Note: the PDK is modified. The flow below ran on IHP SG13G2 with a modified .lib file, in which the cells' delays, pin capacitances and power were randomly rescaled. The results are therefore not those of the original IHP SG13G2. The other PDK files (.lef, .gds, wire RC) are unchanged.

$ cat src/rtl/aes_round_engine.sv
// Iterative AES encryption core: one full cipher round per clock, 10/12/14 rounds
// selected by NR, driven from an externally held, precomputed key schedule.
module aes_round_engine #(
  parameter int NR = 10
) (
  input  logic                    clk,
  input  logic                    rst,
  input  logic                    in_valid,
  output logic                    in_ready,
  input  logic [127:0]            in_data,
  input  logic [128*(NR+1)-1:0]   key_sched,
  output logic                    out_valid,
  input  logic                    out_ready,
  output logic [127:0]            out_data,
  output logic                    busy,
  output logic [3:0]              round_idx
);

  if (!(NR == 10 || NR == 12 || NR == 14)) begin : g_bad_nr
    $error("aes_round_engine: NR must be 10, 12 or 14");
  end

  localparam logic [3:0] NR_L = 4'(NR);

  // Forward S-box, byte 0x00 in the most significant position.
  localparam logic [2047:0] SBOX_TABLE = {
    128'h637c777bf26b6fc53001672bfed7ab76,
    128'hca82c97dfa5947f0add4a2af9ca472c0,
    128'hb7fd9326363ff7cc34a5e5f171d83115,
    128'h04c723c31896059a071280e2eb27b275,
    128'h09832c1a1b6e5aa0523bd6b329e32f84,
    128'h53d100ed20fcb15b6acbbe394a4c58cf,
    128'hd0efaafb434d338545f9027f503c9fa8,
    128'h51a3408f929d38f5bcb6da2110fff3d2,
    128'hcd0c13ec5f974417c4a77e3d645d1973,
    128'h60814fdc222a908846eeb814de5e0bdb,
    128'he0323a0a4906245cc2d3ac629195e479,
    128'he7c8376d8dd54ea96c56f4ea657aae08,
    128'hba78252e1ca6b4c6e8dd741f4bbd8b8a,
    128'h703eb5664803f60e613557b986c11d9e,
    128'he1f8981169d98e949b1e87e9ce5528df,
    128'h8ca1890dbfe6426841992d0fb054bb16
  };

  typedef enum logic [1:0] {IDLE, RUN, DONE} fsm_t;

  function automatic logic [7:0] sbox(input logic [7:0] b);
    return SBOX_TABLE[11'd2047 - {b, 3'b000} -: 8];
  endfunction

  function automatic logic [7:0] xtime(input logic [7:0] b);
    return {b[6:0], 1'b0} ^ (b[7] ? 8'h1b : 8'h00);
  endfunction

  fsm_t         fsm_reg, fsm_next;
  logic [127:0] state_reg, state_next;
  logic [3:0]   round_reg, round_next;

  logic [127:0] rk [NR+1];
  logic [127:0] sr_w, mc_w, load_w, round_w, final_w;

  for (genvar gi = 0; gi <= NR; gi++) begin : g_rk
    assign rk[gi] = key_sched[128*gi +: 128];
  end

  // SubBytes fused with ShiftRows: output s[r][c] takes input s[r][(c+r)%4].
  for (genvar gi = 0; gi < 16; gi++) begin : g_sr
    localparam int ROW = gi % 4;
    localparam int COL = gi / 4;
    localparam int SRC = ROW + 4 * ((COL + ROW) % 4);
    assign sr_w[127-8*gi -: 8] = sbox(state_reg[127-8*SRC -: 8]);
  end

  for (genvar gi = 0; gi < 4; gi++) begin : g_mc
    logic [7:0] a0, a1, a2, a3;
    assign a0 = sr_w[127-32*gi -: 8];
    assign a1 = sr_w[119-32*gi -: 8];
    assign a2 = sr_w[111-32*gi -: 8];
    assign a3 = sr_w[103-32*gi -: 8];
    assign mc_w[127-32*gi -: 8] = xtime(a0) ^ xtime(a1) ^ a1 ^ a2 ^ a3;
    assign mc_w[119-32*gi -: 8] = a0 ^ xtime(a1) ^ xtime(a2) ^ a2 ^ a3;
    assign mc_w[111-32*gi -: 8] = a0 ^ a1 ^ xtime(a2) ^ xtime(a3) ^ a3;
    assign mc_w[103-32*gi -: 8] = xtime(a0) ^ a0 ^ a1 ^ a2 ^ xtime(a3);
  end

  assign load_w  = in_data ^ rk[0];
  assign round_w = mc_w ^ rk[round_reg];
  assign final_w = sr_w ^ rk[round_reg];

  always_comb begin
    fsm_next   = fsm_reg;
    state_next = state_reg;
    round_next = round_reg;
    in_ready   = (fsm_reg == IDLE) || (fsm_reg == DONE && out_ready);
    case (fsm_reg)
      IDLE: begin
        if (in_valid) begin
          state_next = load_w;
          round_next = 4'd1;
          fsm_next   = RUN;
        end
      end
      RUN: begin
        if (round_reg == NR_L) begin
          state_next = final_w;
          fsm_next   = DONE;
        end else begin
          state_next = round_w;
          round_next = round_reg + 4'd1;
        end
      end
      DONE: begin
        // A new block may be taken on the same edge as the output handshake.
        if (out_ready) begin
          if (in_valid) begin
            state_next = load_w;
            round_next = 4'd1;
            fsm_next   = RUN;
          end else begin
            round_next = 4'd0;
            fsm_next   = IDLE;
          end
        end
      end
      default: fsm_next = IDLE;
    endcase
  end

  always_ff @(posedge clk) begin
    if (rst) begin
      fsm_reg   <= IDLE;
      state_reg <= '0;
      round_reg <= '0;
    end else begin
      fsm_reg   <= fsm_next;
      state_reg <= state_next;
      round_reg <= round_next;
    end
  end

  assign out_valid = (fsm_reg == DONE);
  assign busy      = (fsm_reg != IDLE);
  assign out_data  = state_reg;
  assign round_idx = round_reg;

endmodule

$ cat config.mk
export PLATFORM = ihp-sg13g2
export DESIGN_NAME = aes_round_engine
export DESIGN_NICKNAME = d
export VERILOG_FILES = /design/src/rtl/aes_round_engine.sv
export SDC_FILE = /design/constraint.sdc
export NUM_CORES = 2
export LEC_CHECK = 0
export BUFFER_PORTS_ARGS = -buffer_cell sg13g2_buf_4
export CORE_MARGIN = 20
export CORE_UTILIZATION = 50
export DETAILED_ROUTE_END_ITERATION = 8
export LIB_FILES = /design/modified/sg13g2_stdcell_typ_1p20V_25C.lib
export PLACE_DENSITY = 0.74
export SLEW_MARGIN = 10
export SYNTH_ARGS = -nofsm -noshare
export SYNTH_HDL_FRONTEND = slang
export SYNTH_SLANG_ARGS = --single-unit
$ cat constraint.sdc
create_clock -name clk -period 1.5 [get_ports clk]
set_clock_uncertainty 0.15 [all_clocks]
set_input_delay 0.375 -clock clk [delete_from_list [all_inputs] [get_ports clk]]
set_output_delay 0.375 -clock clk [all_outputs]
set_load 0.05 [all_outputs]
$ cat ihp-sg13g2_excerpts/config.mk
# Excerpt of ihp-sg13g2/config.mk
# The design's config.mk overrides what is set with ?=.
export DONT_USE_CELLS += \
sg13g2_lgcp_1 \
sg13g2_sighold \
sg13g2_slgcp_1 \
sg13g2_dfrbp_2
export IO_PLACER_V ?= Metal2
export IO_PLACER_H ?= Metal3
export CORE_MARGIN ?= 17.5
export PLACE_DENSITY ?= 0.65
export MIN_ROUTING_LAYER    ?= Metal2
export MAX_ROUTING_LAYER    ?= Metal5
$ cat ihp-sg13g2_excerpts/tech.lef
# Excerpt of ihp-sg13g2/lef/sg13g2_tech.lef
LAYER Metal2
  TYPE ROUTING ;
  DIRECTION VERTICAL ;
  PITCH 0.48 ;
  WIDTH 0.20 ;
END Metal2
LAYER Metal3
  TYPE ROUTING ;
  DIRECTION HORIZONTAL ;
  PITCH 0.42 ;
  WIDTH 0.20 ;
END Metal3
LAYER Metal4
  TYPE ROUTING ;
  DIRECTION VERTICAL ;
  PITCH 0.48 ;
  WIDTH 0.20 ;
END Metal4
LAYER Metal5
  TYPE ROUTING ;
  DIRECTION HORIZONTAL ;
  PITCH 0.42 ;
  WIDTH 0.20 ;
END Metal5
# Excerpt of ihp-sg13g2/lef/sg13g2_stdcell.lef
SITE CoreSite
  CLASS CORE ;
  SIZE 0.48 BY 3.78 ;
END CoreSite
$ cat ihp-sg13g2_excerpts/setRC.tcl
# Excerpt of ihp-sg13g2/setRC.tcl
# kohm/um and pF/um, for estimates until the routed wires are extracted.
set_layer_rc -layer Metal2 -resistance 2.53519E-03 -capacitance 1.69121E-04
set_layer_rc -layer Metal3 -resistance 1.54329E-03 -capacitance 1.82832E-04
set_layer_rc -layer Metal4 -resistance 6.31424E-04 -capacitance 1.66454E-04
set_layer_rc -layer Metal5 -resistance 6.84051E-04 -capacitance 8.57431E-05
set_wire_rc -signal -resistance 2.07259E-03 -capacitance 1.73072E-04
set_wire_rc -clock -resistance 2.48603E-03 -capacitance 1.44812E-04
$ cat ihp-sg13g2_excerpts/modified/cells.lib
/* modified .lib (not the original values) */
/* An excerpt, not the whole library; the values are the modified ones that the flow read. Cells:
   for some kinds of gate, the type with the most instances after synthesis. It also covers part of
   the worst setup path after layout. Delay tables are given for some arcs of that path, cut to the
   rows and columns near its slews and loads. Of an arc's conditions, only those that set its delay
   on the path are kept. The other tables are samples, cut to their first index points. Everything
   else is left out. */
/* /design/modified/sg13g2_stdcell_typ_1p20V_25C.lib (modified) */
library (sg13g2_stdcell_typ_1p20V_25C) {
  delay_model : table_lookup;
  capacitive_load_unit (1,pf);
  leakage_power_unit : "1pW";
  time_unit : "1ns";
  voltage_unit : "1V";
  nom_voltage : 1.2;
  power_lut_template (POWER_7x7ds1) {
    variable_1 : input_transition_time;
    variable_2 : total_output_net_capacitance;
  }
  lu_table_template (TIMING_DELAY_7x7ds1) {
    variable_1 : input_net_transition;
    variable_2 : total_output_net_capacitance;
  }
  cell (sg13g2_a21oi_1) {
    area : 9.072;
    cell_leakage_power : 43.5013;
    pin (Y) {
      direction : "output";
      function : "!((A1*A2)+B1)";
      max_capacitance : 0.3;
      timing () {
        related_pin : "B1";
        timing_sense : negative_unate;
        timing_type : combinational;
        when : "(A1 * !A2)";
        cell_fall (TIMING_DELAY_7x7ds1) {
          index_1 ("0.0186, 0.0966, 0.174");
          index_2 ("0.001, 0.0234");
          values ( \
            "0.0202576, 0.0676613", \
            "0.0400841, 0.109676", \
            "0.0506346, 0.141067" \
          );
        }
      }
      internal_power () {
        related_pin : "B1";
        rise_power (POWER_7x7ds1) {
          index_1 ("0.0186, 0.0966");
          index_2 ("0.001, 0.0234, 0.039");
          values ( \
            "0.0020284, 0.00243311, 0.00239577", \
            "0.00197463, 0.00220801, 0.00225145" \
          );
        }
      }
    }
    pin (A1) {
      direction : "input";
      capacitance : 0.00322489;
    }
    pin (A2) {
      direction : "input";
      capacitance : 0.00326295;
    }
    pin (B1) {
      direction : "input";
      capacitance : 0.00307977;
    }
  }
  cell (sg13g2_and2_1) {
    area : 9.072;
    cell_leakage_power : 97.7031;
    pin (X) {
      direction : "output";
      function : "(A*B)";
      max_capacitance : 0.3;
      timing () {
        related_pin : "A";
        timing_sense : positive_unate;
        timing_type : combinational;
        cell_rise (TIMING_DELAY_7x7ds1) {
          index_1 ("0.0186, 0.0966");
          index_2 ("0.001, 0.0234");
          values ( \
            "0.0424304, 0.0864525", \
            "0.0630318, 0.107677" \
          );
        }
      }
    }
    pin (A) {
      direction : "input";
      capacitance : 0.0022883;
    }
    pin (B) {
      direction : "input";
      capacitance : 0.00228251;
    }
  }
  cell (sg13g2_buf_2) {
    area : 9.072;
    cell_leakage_power : 90.7725;
    pin (X) {
      direction : "output";
      function : "A";
      max_capacitance : 0.6;
    }
    pin (A) {
      direction : "input";
      capacitance : 0.0021216;
    }
  }
  cell (sg13g2_buf_4) {
    area : 14.5152;
    pin (X) {
      direction : "output";
      function : "A";
      max_capacitance : 1.2;
      timing () {
        related_pin : "A";
        timing_sense : positive_unate;
        timing_type : combinational;
        cell_fall (TIMING_DELAY_7x7ds1) {
          index_1 ("0.0186, 0.0966");
          index_2 ("0.001, 0.0936, 0.156");
          values ( \
            "0.0330956, 0.0671224, 0.0858913", \
            "0.0529179, 0.0874792, 0.106331" \
          );
        }
      }
    }
    pin (A) {
      direction : "input";
      capacitance : 0.00299874;
    }
  }
  cell (sg13g2_dfrbpq_1) {
    area : 48.9888;
    cell_leakage_power : 372.677;
    pin (Q) {
      direction : "output";
      function : "IQ";
      max_capacitance : 0.3;
    }
    pin (CLK) {
      direction : "input";
      capacitance : 0.00235423;
    }
    pin (D) {
      direction : "input";
      capacitance : 0.00120668;
    }
    pin (RESET_B) {
      direction : "input";
      capacitance : 0.00432366;
    }
    ff (IQ,IQN) {
      clear : "RESET_B'";
      clocked_on : "CLK";
      next_state : "D";
    }
  }
  cell (sg13g2_dfrbpq_2) {
    area : 50.8032;
    pin (Q) {
      direction : "output";
      function : "IQ";
      max_capacitance : 0.6;
      timing () {
        related_pin : "CLK";
        timing_sense : non_unate;
        timing_type : rising_edge;
        cell_rise (TIMING_DELAY_7x7ds1) {
          index_1 ("0.0186, 0.0966");
          index_2 ("0.0468, 0.078");
          values ( \
            "0.177041, 0.209275", \
            "0.204821, 0.23703" \
          );
        }
      }
    }
    pin (CLK) {
      direction : "input";
      capacitance : 0.0023622;
    }
    pin (D) {
      direction : "input";
      capacitance : 0.00120979;
    }
    pin (RESET_B) {
      direction : "input";
      capacitance : 0.00436111;
    }
    ff (IQ,IQN) {
      clear : "RESET_B'";
      clocked_on : "CLK";
      next_state : "D";
    }
  }
  cell (sg13g2_inv_1) {
    area : 5.4432;
    cell_leakage_power : 42.2121;
    pin (Y) {
      direction : "output";
      function : "!(A)";
      max_capacitance : 0.3;
      timing () {
        related_pin : "A";
        timing_sense : negative_unate;
        timing_type : combinational;
        cell_rise (TIMING_DELAY_7x7ds1) {
          index_1 ("0.0186, 0.0966, 0.174");
          index_2 ("0.001, 0.0234, 0.039");
          values ( \
            "0.0170687, 0.0704644, 0.106354", \
            "0.0330617, 0.105725, 0.143044", \
            "0.0410512, 0.133655, 0.175327" \
          );
        }
      }
    }
    pin (A) {
      direction : "input";
      capacitance : 0.00252336;
    }
  }
  cell (sg13g2_mux2_1) {
    area : 18.144;
    pin (X) {
      direction : "output";
      function : "(!S*A0)+(S*A1)";
      max_capacitance : 0.3;
      timing () {
        related_pin : "A1";
        timing_sense : positive_unate;
        timing_type : combinational;
        cell_fall (TIMING_DELAY_7x7ds1) {
          index_1 ("0.0186, 0.0966");
          index_2 ("0.001, 0.0234");
          values ( \
            "0.0921438, 0.16318", \
            "0.122241, 0.194215" \
          );
        }
      }
    }
    pin (A0) {
      direction : "input";
      capacitance : 0.00239127;
    }
    pin (A1) {
      direction : "input";
      capacitance : 0.00248076;
    }
    pin (S) {
      direction : "input";
      capacitance : 0.00434327;
    }
  }
  cell (sg13g2_mux4_1) {
    area : 38.1024;
    cell_leakage_power : 176.691;
    pin (X) {
      direction : "output";
      function : "(A0*(!S0*!S1))+(A1*(S0*!S1))+(A2*(!S0*S1))+(A3*(S0*S1))";
      max_capacitance : 0.3;
      internal_power () {
        related_pin : "S1";
        rise_power (POWER_7x7ds1) {
          index_1 ("0.0186, 0.0966");
          index_2 ("0.001, 0.0234");
          values ( \
            "0.00944432, 0.0098243", \
            "0.00981693, 0.0102772" \
          );
        }
      }
    }
    pin (A0) {
      direction : "input";
      capacitance : 0.00239286;
    }
    pin (A1) {
      direction : "input";
      capacitance : 0.00237338;
    }
    pin (A2) {
      direction : "input";
      capacitance : 0.0023917;
    }
    pin (A3) {
      direction : "input";
      capacitance : 0.00244482;
    }
    pin (S0) {
      direction : "input";
      capacitance : 0.00709395;
    }
    pin (S1) {
      direction : "input";
      capacitance : 0.00431552;
    }
  }
  cell (sg13g2_nand2_1) {
    area : 7.2576;
    cell_leakage_power : 34.1232;
    pin (Y) {
      direction : "output";
      function : "!(A*B)";
      max_capacitance : 0.3;
      timing () {
        related_pin : "A";
        timing_sense : negative_unate;
        timing_type : combinational;
        cell_rise (TIMING_DELAY_7x7ds1) {
          index_1 ("0.0186, 0.0966");
          index_2 ("0.001, 0.0234, 0.039");
          values ( \
            "0.0168113, 0.0642766, 0.096271", \
            "0.0323421, 0.0958396, 0.128975" \
          );
        }
      }
    }
    pin (A) {
      direction : "input";
      capacitance : 0.0034054;
    }
    pin (B) {
      direction : "input";
      capacitance : 0.00351418;
    }
  }
  cell (sg13g2_nor2_1) {
    area : 7.2576;
    cell_leakage_power : 36.4863;
    pin (Y) {
      direction : "output";
      function : "!(A+B)";
      max_capacitance : 0.3;
    }
    pin (A) {
      direction : "input";
      capacitance : 0.00285824;
    }
    pin (B) {
      direction : "input";
      capacitance : 0.00274392;
    }
  }
  cell (sg13g2_nor2b_2) {
    area : 12.7008;
    pin (Y) {
      direction : "output";
      function : "!(A+!B_N)";
      max_capacitance : 0.6;
      timing () {
        related_pin : "B_N";
        timing_sense : positive_unate;
        timing_type : combinational;
        cell_rise (TIMING_DELAY_7x7ds1) {
          index_1 ("0.0186, 0.0966");
          index_2 ("0.001, 0.0468");
          values ( \
            "0.0439921, 0.11983", \
            "0.065287, 0.141191" \
          );
        }
      }
    }
    pin (A) {
      direction : "input";
      capacitance : 0.00533135;
    }
    pin (B_N) {
      direction : "input";
      capacitance : 0.00251964;
    }
  }
  cell (sg13g2_o21ai_1) {
    area : 9.072;
    cell_leakage_power : 73.4512;
    pin (Y) {
      direction : "output";
      function : "!((A1+A2)*B1)";
      max_capacitance : 0.3;
      timing () {
        related_pin : "A2";
        timing_sense : negative_unate;
        timing_type : combinational;
        cell_rise (TIMING_DELAY_7x7ds1) {
          index_1 ("0.0186, 0.0966");
          index_2 ("0.001, 0.0234");
          values ( \
            "0.0561444, 0.207709", \
            "0.0843815, 0.241912" \
          );
        }
      }
      internal_power () {
        related_pin : "B1";
        rise_power (POWER_7x7ds1) {
          index_1 ("0.0186, 0.0966, 0.174");
          index_2 ("0.001, 0.0234");
          values ( \
            "0.00224398, 0.00292447", \
            "0.00204077, 0.00261173", \
            "0.00223724, 0.00242005" \
          );
        }
      }
    }
    pin (A1) {
      direction : "input";
      capacitance : 0.00269724;
    }
    pin (A2) {
      direction : "input";
      capacitance : 0.00267248;
    }
    pin (B1) {
      direction : "input";
      capacitance : 0.0025677;
    }
  }
  cell (sg13g2_or2_1) {
    area : 9.072;
    cell_leakage_power : 88.4691;
    pin (X) {
      direction : "output";
      function : "(A+B)";
      max_capacitance : 0.3;
      timing () {
        related_pin : "A";
        timing_sense : positive_unate;
        timing_type : combinational;
        cell_fall (TIMING_DELAY_7x7ds1) {
          index_1 ("0.0186, 0.0966, 0.174");
          index_2 ("0.001, 0.0234");
          values ( \
            "0.0778918, 0.132196", \
            "0.102554, 0.157549", \
            "0.11978, 0.176188" \
          );
        }
      }
    }
    pin (A) {
      direction : "input";
      capacitance : 0.00246875;
    }
    pin (B) {
      direction : "input";
      capacitance : 0.00229712;
    }
  }
  cell (sg13g2_tiehi) {
    area : 7.2576;
    cell_leakage_power : 24.3878;
    pin (L_HI) {
      direction : "output";
      function : "1";
    }
  }
  cell (sg13g2_xnor2_1) {
    area : 14.5152;
    cell_leakage_power : 138.285;
    pin (Y) {
      direction : "output";
      function : "!(A^B)";
      max_capacitance : 0.3;
      timing () {
        related_pin : "B";
        timing_sense : positive_unate;
        timing_type : combinational;
        when : "A";
        cell_fall (TIMING_DELAY_7x7ds1) {
          index_1 ("0.0186, 0.0966, 0.174");
          index_2 ("0.001, 0.0234, 0.039");
          values ( \
            "0.0374087, 0.0848588, 0.117942", \
            "0.0540582, 0.102763, 0.135961", \
            "0.064869, 0.114175, 0.147362" \
          );
        }
      }
      timing () {
        related_pin : "B";
        timing_sense : non_unate;
        timing_type : combinational;
        cell_fall (TIMING_DELAY_7x7ds1) {
          index_1 ("0.0186, 0.0966, 0.174");
          index_2 ("0.001, 0.0234, 0.039");
          values ( \
            "0.021694, 0.0712644, 0.104561", \
            "0.0351159, 0.0902548, 0.123995", \
            "0.0433279, 0.106435, 0.141741" \
          );
        }
      }
    }
    pin (A) {
      direction : "input";
      capacitance : 0.00449743;
    }
    pin (B) {
      direction : "input";
      capacitance : 0.00407065;
    }
  }
}
(results with the modified .lib)
== After elaboration in Yosys (flattened, before gate mapping) ==
Index checks and enable logic that the tools add are counted.

* Output and inout bits: 135
* Input bits: 1540
* Flip-flop bits (word level): 134
* Logic and storage cells: 169

* Shift operators: 16
* Reduce and logical (&&, ||, !) cells: 8
* Bitwise logic cells: 84
* Eq/ne operators: 7
* Mux-type cells: 33
* $lt $le $gt $ge: 1
* Add/sub/neg operators: 17

{| class="wikitable"
|+ Operator list
! cell !! count
|-
| $shiftx 2055x12->8 const A || 16
|-
| $mux 128 || 5
|-
| $bmux 128 s4 || 1
|-
| $xor 8x8->8 || 64
|-
| $pmux 128 s3 || 1
|-
| $xor 128x128->128 || 3
|-
| $sub 11x11->11 const A || 16
|-
| $xor 8x5->8 || 16
|-
| $mux 5 || 16
|-
| $mux 4 || 3
|-
| $pmux 4 s3 || 1
|-
| $mux 2 || 3
|-
| $ne 2x2->1 const B || 3
|-
| $pmux 2 s3 || 1
|-
| $ge 5x5->1 const B || 1
|-
| $not 4->5 || 1
|-
| $add 4x1->4 const B || 1
|-
| $eq 4x4->1 const B || 1
|-
| $reduce_and 4->1 || 1
|-
| $reduce_and 3->1 || 1
|-
| $reduce_bool 3->1 || 1
|-
| $eq 2x1->1 const B || 1
|-
| $eq 2x2->1 const B || 1
|-
| $logic_not 2->1 || 1
|-
| other kinds (6) || 7
|}

== Depth between registers and ports, before layout ==
* Depth after elaboration: 11
* Gate-level depth with buffers: 19
* Gate-level depth less buffers: 12

== Worst setup path after synthesis ==
Ideal clock, no wire load.

* Path kind: flip-flop to flip-flop
* From: reg state_reg[91], in the netlist out_data[91]
* To: reg state_reg[67], in the netlist out_data[67]
* Arrival time: 1.314 ns
* Buffers on the path: 3
* Setup time: 0.087 ns
* Required time: 1.263 ns
* Stages on the path, launching flop included: 16
* Path slack: -0.051 ns
* Clock period less this slack: 1.551 ns
* Path through: dfrbpq_1 > buf_8 > or2_1 > buf_1 > o21ai_1 > a221oi_1 > a221oi_1 > a221oi_1 > a21o_1 > buf_2 > xor2_1 > xnor2_1 > xnor2_1 > nand2_1 > mux2_1 > a21o_1

* Longest elaborated chain between the ends: 11

{| class="wikitable"
|+ Ends and longest elaborated chain
! item !! line !! RTL
|-
| start: declaration || 56 || <nowiki>logic [127:0] state_reg, state_next;</nowiki>
|-
| start signal: assignment || 136 || <nowiki>state_reg <= state_next;</nowiki>
|-
| $sub 11x11->11 * || 48 || <nowiki>return SBOX_TABLE[11'd2047 - {b, 3'b000} -: 8];</nowiki>
|-
| $shiftx 2055x12->8 * || 48 ||
|-
| $mux 5 || 52 || <nowiki>return {b[6:0], 1'b0} ^ (b[7] ? 8'h1b : 8'h00);</nowiki>
|-
| $xor 8x5->8 || 52 ||
|-
| $xor 8x8->8 * (4 in series) || 83 || <nowiki>assign mc_w[103-32*gi -: 8] = xtime(a0) ^ a0 ^ a1 ^ a2 ^ xtime(a3);</nowiki>
|-
| $xor 128x128->128 * || 87 || <nowiki>assign round_w = mc_w ^ rk[round_reg];</nowiki>
|-
| $mux 128 * || 104 || <nowiki>if (round_reg == NR_L) begin</nowiki>
|-
| $pmux 128 s3 * || 95 || <nowiki>case (fsm_reg)</nowiki>
|}

Mark *: on every way between the ends. The rest lies on a longest branch, timed or not.
A chain may end at the register's enable or synchronous reset.

== Final worst setup path ==
* From: reg state_reg[75], in the netlist out_data[75]
* To: reg state_reg[10], in the netlist out_data[10]

* Longest elaborated chain between the ends: 9
* Elaborated cells between the ends (all ways): 10
* Those cells by class: add/sub (1); shift (1); mux (2); bitwise (6)

{| class="wikitable"
|+ Ends and longest elaborated chain
! item !! line !! RTL
|-
| $sub 11x11->11 * || 48 ||
|-
| $shiftx 2055x12->8 * || 48 ||
|-
| $xor 8x5->8 || 52 ||
|-
| $xor 8x8->8 (3 in series) || 82 || <nowiki>assign mc_w[111-32*gi -: 8] = a0 ^ a1 ^ xtime(a2) ^ xtime(a3) ^ a3;</nowiki>
|-
| $xor 128x128->128 || 87 ||
|-
| $mux 128 * || 104 ||
|-
| $pmux 128 s3 * || 95 ||
|}

Marked as above.

== Cells and area after synthesis, for the excerpt's cell types ==
{| class="wikitable"
|+ Instances and area
! cell !! count !! total area (µm²)
|-
| o21ai_1 || 1900 || 17236.8
|-
| a21oi_1 || 1400 || 12700.8
|-
| nand2_1 || 1311 || 9514.7
|-
| nor2_1 || 1113 || 8077.7
|-
| buf_2 || 761 || 6903.8
|-
| xnor2_1 || 631 || 9159.1
|-
| buf_4 || 553 || 8026.9
|-
| mux4_1 || 275 || 10478.2
|-
| mux2_1 || 224 || 4064.3
|-
| and2_1 || 172 || 1560.4
|-
| or2_1 || 169 || 1533.2
|-
| dfrbpq_1 || 134 || 6564.5
|-
| inv_1 || 127 || 691.3
|-
| nor2b_2 || 1 || 12.7
|-
| tiehi || 1 || 7.3
|-
| types not in the excerpt (27) || 4545 || 51292.8
|-
| total || 13317 || 147824.3
|}

== Slew, load and delay along the final worst setup path ==
Loads are pin plus wire capacitance. Wire resistance can move a delay away from a plain table lookup.

* Path kind: flip-flop to flip-flop
* Launch clock arrival: 0.1536 ns

{| class="wikitable"
|+ Arcs
! cell !! timing arc !! edge in and out !! wire delay to the input (ns) !! slew at the input (ns) !! load capacitance (pF) !! arc delay (ns) !! arrival at the output (ns)
|-
| dfrbpq_2 || CLK -> Q || rise -> rise || 0.0000 || 0.0120 || 0.0544 || 0.1808 || 0.3344
|-
| buf_8 || A -> X || rise -> rise || 0.0035 || 0.0870 || 0.0485 || 0.0565 || 0.3944
|-
| buf_1 || A -> X || rise -> rise || 0.0017 || 0.0207 || 0.0128 || 0.0451 || 0.4412
|-
| nor2b_2 || B_N -> Y || rise -> rise || 0.0003 || 0.0319 || 0.0227 || 0.0833 || 0.5248
|-
| a21oi_1 || B1 -> Y || rise -> fall || 0.0006 || 0.0607 || 0.0054 || 0.0426 || 0.5680
|-
| mux2_1 || A1 -> X || fall -> fall || 0.0000 || 0.0495 || 0.0042 || 0.1141 || 0.6822
|-
| o21ai_1 || A2 -> Y || fall -> rise || 0.0000 || 0.0364 || 0.0074 || 0.1066 || 0.7888
|-
| a221oi_1 || B1 -> Y || rise -> fall || 0.0001 || 0.1046 || 0.0072 || 0.0991 || 0.8880
|-
| buf_2 || A -> X || fall -> fall || 0.0001 || 0.0870 || 0.0092 || 0.0551 || 0.9432
|-
| or2_1 || A -> X || fall -> fall || 0.0001 || 0.0153 || 0.0125 || 0.1046 || 1.0479
|-
| mux2_1 || A1 -> X || fall -> fall || 0.0002 || 0.0457 || 0.0125 || 0.1392 || 1.1873
|-
| buf_4 || A -> X || fall -> fall || 0.0002 || 0.0587 || 0.0265 || 0.0525 || 1.2400
|-
| xnor2_1 || B -> Y || fall -> fall || 0.0009 || 0.0186 || 0.0049 || 0.0456 || 1.2864
|-
| xnor2_1 || B -> Y || fall -> fall || 0.0000 || 0.0264 || 0.0046 || 0.0467 || 1.3331
|-
| o21ai_1 || A2 -> Y || fall -> rise || 0.0000 || 0.0266 || 0.0115 || 0.1306 || 1.4637
|-
| xnor2_1 || B -> Y || rise -> fall || 0.0002 || 0.1388 || 0.0065 || 0.0543 || 1.5182
|-
| a221oi_1 || B1 -> Y || fall -> rise || 0.0001 || 0.0311 || 0.0481 || 0.4710 || 1.9893
|-
| buf_2 || A -> X || rise -> rise || 0.0029 || 0.5867 || 0.0037 || 0.1047 || 2.0969
|}

* Arrival time: 2.0969 ns
* Required time: 1.4214 ns
* Path slack: -0.6755 ns

(results with the modified .lib)
==> results.sh <==
export IMPL_crit_start="out_data[75]"
export IMPL_metal2Wirelength_mm=283
export IMPL_synth_cell_types=42
export IMPL_cp_top_family="compound AO/OA/AOI/OAI gates"
export IMPL_slew_headroom_pct=76.0
export IMPL_hp_class="reg2reg"
export IMPL_critPathMaxStageDelay_ps=470
export IMPL_rows=143
export IMPL_worstSetupPathType="reg2reg"
export IMPL_avgSynthCellArea_um2=11.1
export IMPL_drt_wl_total_mm=911
export IMPL_synth_area_um2=148000
export IMPL_cp_end_kind="flip-flop"
export IMPL_fmax_mhz=460
export IMPL_tightest_slew_ps=601
export IMPL_die_w_um=584
export IMPL_grt_pass1_wl_mm=1200
export IMPL_pwr_density_cell_nw_per_um2=1070
export IMPL_postCtsHoldBufs=0
export IMPL_io_buffers=1674
export IMPL_yosys_warnings=1
export IMPL_r2r_end="out_data[10]"
export IMPL_drv_fanout=1
export IMPL_setup_viol=128
export IMPL_r2r_slack_ps=-680
export IMPL_hold_slack_ps=134
export IMPL_drtIter0Drc=23900
export IMPL_slowest_stage="a221oi_1"
export IMPL_dp_hpwl_mm=787
export IMPL_endpoint="out_data[10]"
export IMPL_vias_per_cell=7.55
export IMPL_drtPass1Iterations=8
export IMPL_worstPathCellList="buf_8 -> buf_1 -> nor2b_2 -> a21oi_1 -> mux2_1 -> o21ai_1 -> a221oi_1 -> buf_2 -> or2_1 -> mux2_1 -> buf_4 -> xnor2_1 -> xnor2_1 -> o21ai_1 -> xnor2_1 -> a221oi_1 -> buf_2"
export IMPL_ctsHtreeMaxLevel=5
export IMPL_wl_per_cell_um=45.3
export IMPL_fin_ws_ps=-676
export IMPL_dieArea_um2=341000
export IMPL_overflow=0
export IMPL_layout_min_cycle_time_ps=2180
export IMPL_cp_num_buf_inv=5
export IMPL_track_usage_pct=32.1
export IMPL_min_period_over_period_pct=145
export IMPL_crit_cells=17
export IMPL_rsz0062_at_grt="yes"
export IMPL_taps=0
export IMPL_grt_antenna_before_repair=38
export IMPL_worstHoldStart="out_data[123]"
export IMPL_cts_tree="done"
export IMPL_max_vdd_ir_drop_uv=55800
export IMPL_ys_ff_latch=134
export IMPL_status="finished, violations left"
export IMPL_io_pins=1675
export IMPL_clockBufferDepth=3
export IMPL_reg2reg_depth=17
export IMPL_clk_latency_ps=160
export IMPL_drc=0
export IMPL_num_vias=152000
export IMPL_power_total_mw=227
export IMPL_cts_sinks=134
export IMPL_max_cap_violations=0
export IMPL_ys_flop_type="dfrbpq_1"
export IMPL_multi_input_area_um2=117000
export IMPL_slew_viol_final=0
export IMPL_nFillCells=14800
export IMPL_die_h_um=584
export IMPL_violations="fanout limit, setup timing"
export IMPL_place_ws_ps=-650
export IMPL_final_seq_area_um2=6690
export IMPL_ys_seq_area_share_pct=4.44
export IMPL_numCtsBuffers=49
export IMPL_cp_max_fo=4
export IMPL_critPathMostFrequentCell="xnor2_1"
export IMPL_synthCells=13300
export IMPL_cp_start_kind="flip-flop"
export IMPL_reg2reg_from="out_data[75]"
export IMPL_grt_max_degree=17
export IMPL_drive_above_1_share_pct=23.5
export IMPL_required_ps=1420
export IMPL_initial_core_util_pct=50.3
export IMPL_coreArea_um2=294000
export IMPL_cp_data_arrival_time_ps=2100
export IMPL_gp_congestion=0.837
export IMPL_grt_pass1_vias=134000
export IMPL_fin_setup_tns_ps=-40500
export IMPL_routed_wl_metal3_mm=349
export IMPL_clk_pin_slew_ps=10
export IMPL_wl_metal4_mm=214
export IMPL_final_core_util_pct=72.2
export IMPL_leakage_nw=3080
export IMPL_nets=21600
export IMPL_hold_violations=0
export IMPL_ant_nets=0
export IMPL_largest_reg_flops=128
export IMPL_root_buffer="buf_16"
export IMPL_area_growth_pct=43.4
metal layers:
layer   GRT usage [%]  share of wire [%]
Metal5           6.37                7.2
Metal4           17.3                 23
Metal3           46.6                 38
Metal2           60.5                 31
final cells by class:
class | count | area share (%)
Multi-Input combinational cell | 10800 | 55.0
Timing Repair Buffer | 8743 | 39.7
Sequential cell | 134 | 3.16
Clock buffer | 58 | 1.08
Inverter | 170 | 0.514
Tie cell | 134 | 0.459
Antenna cell | 37 | 0.0950
Clock inverter | 6 | 0.0154
worst min-delay path, delay by kind of cell (launching register included):
kind | cells | cell delay (ps)
DFF | 1 | 130
and+or+nand+nor | 2 | 80
buffers and inverters | 1 | 50
cells by family (layout without fill, tap and decap cells):
kind of cell / after synthesis / in the layout / synth area share, %
AOI/OAI and AO/OA: 4867 / 4867 / 33.9
xor gates and xnor gates: 837 / 837 / 8.22
buffers and inverters: 2357 / 8977 / 17.4
DFF: 134 / 134 / 4.44
muxes: 499 / 499 / 9.84
other: 1 / 171 / 0.00491
and+or+nand+nor: 4622 / 4622 / 26.2
how the worst min path moves through the flow:
stage / to / cells past startpoint / slack, ps
after global routing: out_data[123] / 3 / 130
after global placement: out_data[105] / 3 / 120
after floorplan: round_idx[0] / 3 / 150
after CTS: out_data[123] / 3 / 130
final: out_data[123] / 3 / 130
after detailed placement: out_data[105] / 3 / 140
stage by stage:
| stage | instance area, um2 | std cells |
|---|---|---|
| after floorplan | 149000 | 13500 |
| after global placement | 201000 | 19600 |
| after detailed placement | 201000 | 19600 |
| after CTS | 207000 | 19900 |
| after global routing | 212000 | 20100 |
| final | 212000 | 20100 |
layout by cell type, fill, tap and decap left out, types with 43 or more instances in the layout:
cell type and instances:
nor3_1 265, a21o_1 223, nand2_1 1254, mux2_1 223, buf_8 142, buf_1 4516, xor2_1 206, nor2_1 1086
dfrbpq_1 65, xnor2_1 631, buf_2 2229, nand2b_1 359, inv_1 117, buf_4 1840, buf_16 74, nand3_1 484
a221oi_1 753, nor2b_1 267, o21ai_1 1900, dfrbpq_2 69, or2_1 165, nand4_1 86, a22oi_1 583, nor2_2 43
nor4_1 122, mux4_1 275, inv_2 45, or3_1 44, nand2_2 84, tiehi 134, nand3b_1 56, and2_1 156
a21oi_1 1332, a21oi_2 76
power by group:
group,total [mW],switching [mW],internal (mW)
Sequential,10.2,1.11,9.09
Combinational,209,113,96.7
Clock,7.88,1.94,5.94
synthesized netlist by cell type, types with 298 or more instances:
cell type,count,share of area (%)
o21ai_1,1900,12
a21oi_1,1400,8.6
nand2_1,1311,6.4
nor2_1,1113,5.5
buf_2,761,4.7
a221oi_1,753,7.4
buf_1,676,3.3
xnor2_1,631,6.2
a22oi_1,583,4.3
buf_4,553,5.4
nand3_1,484,3.0
nand2b_1,377,2.3
nor2b_1,298,1.8
timing repair:
action                                  CTS  global route
gates resized for setup                 477           589
endpoints found under the setup margin  128           128
setup buffers                           188           235
pin swaps                               347           520
(Power assumes the default switching activity.)
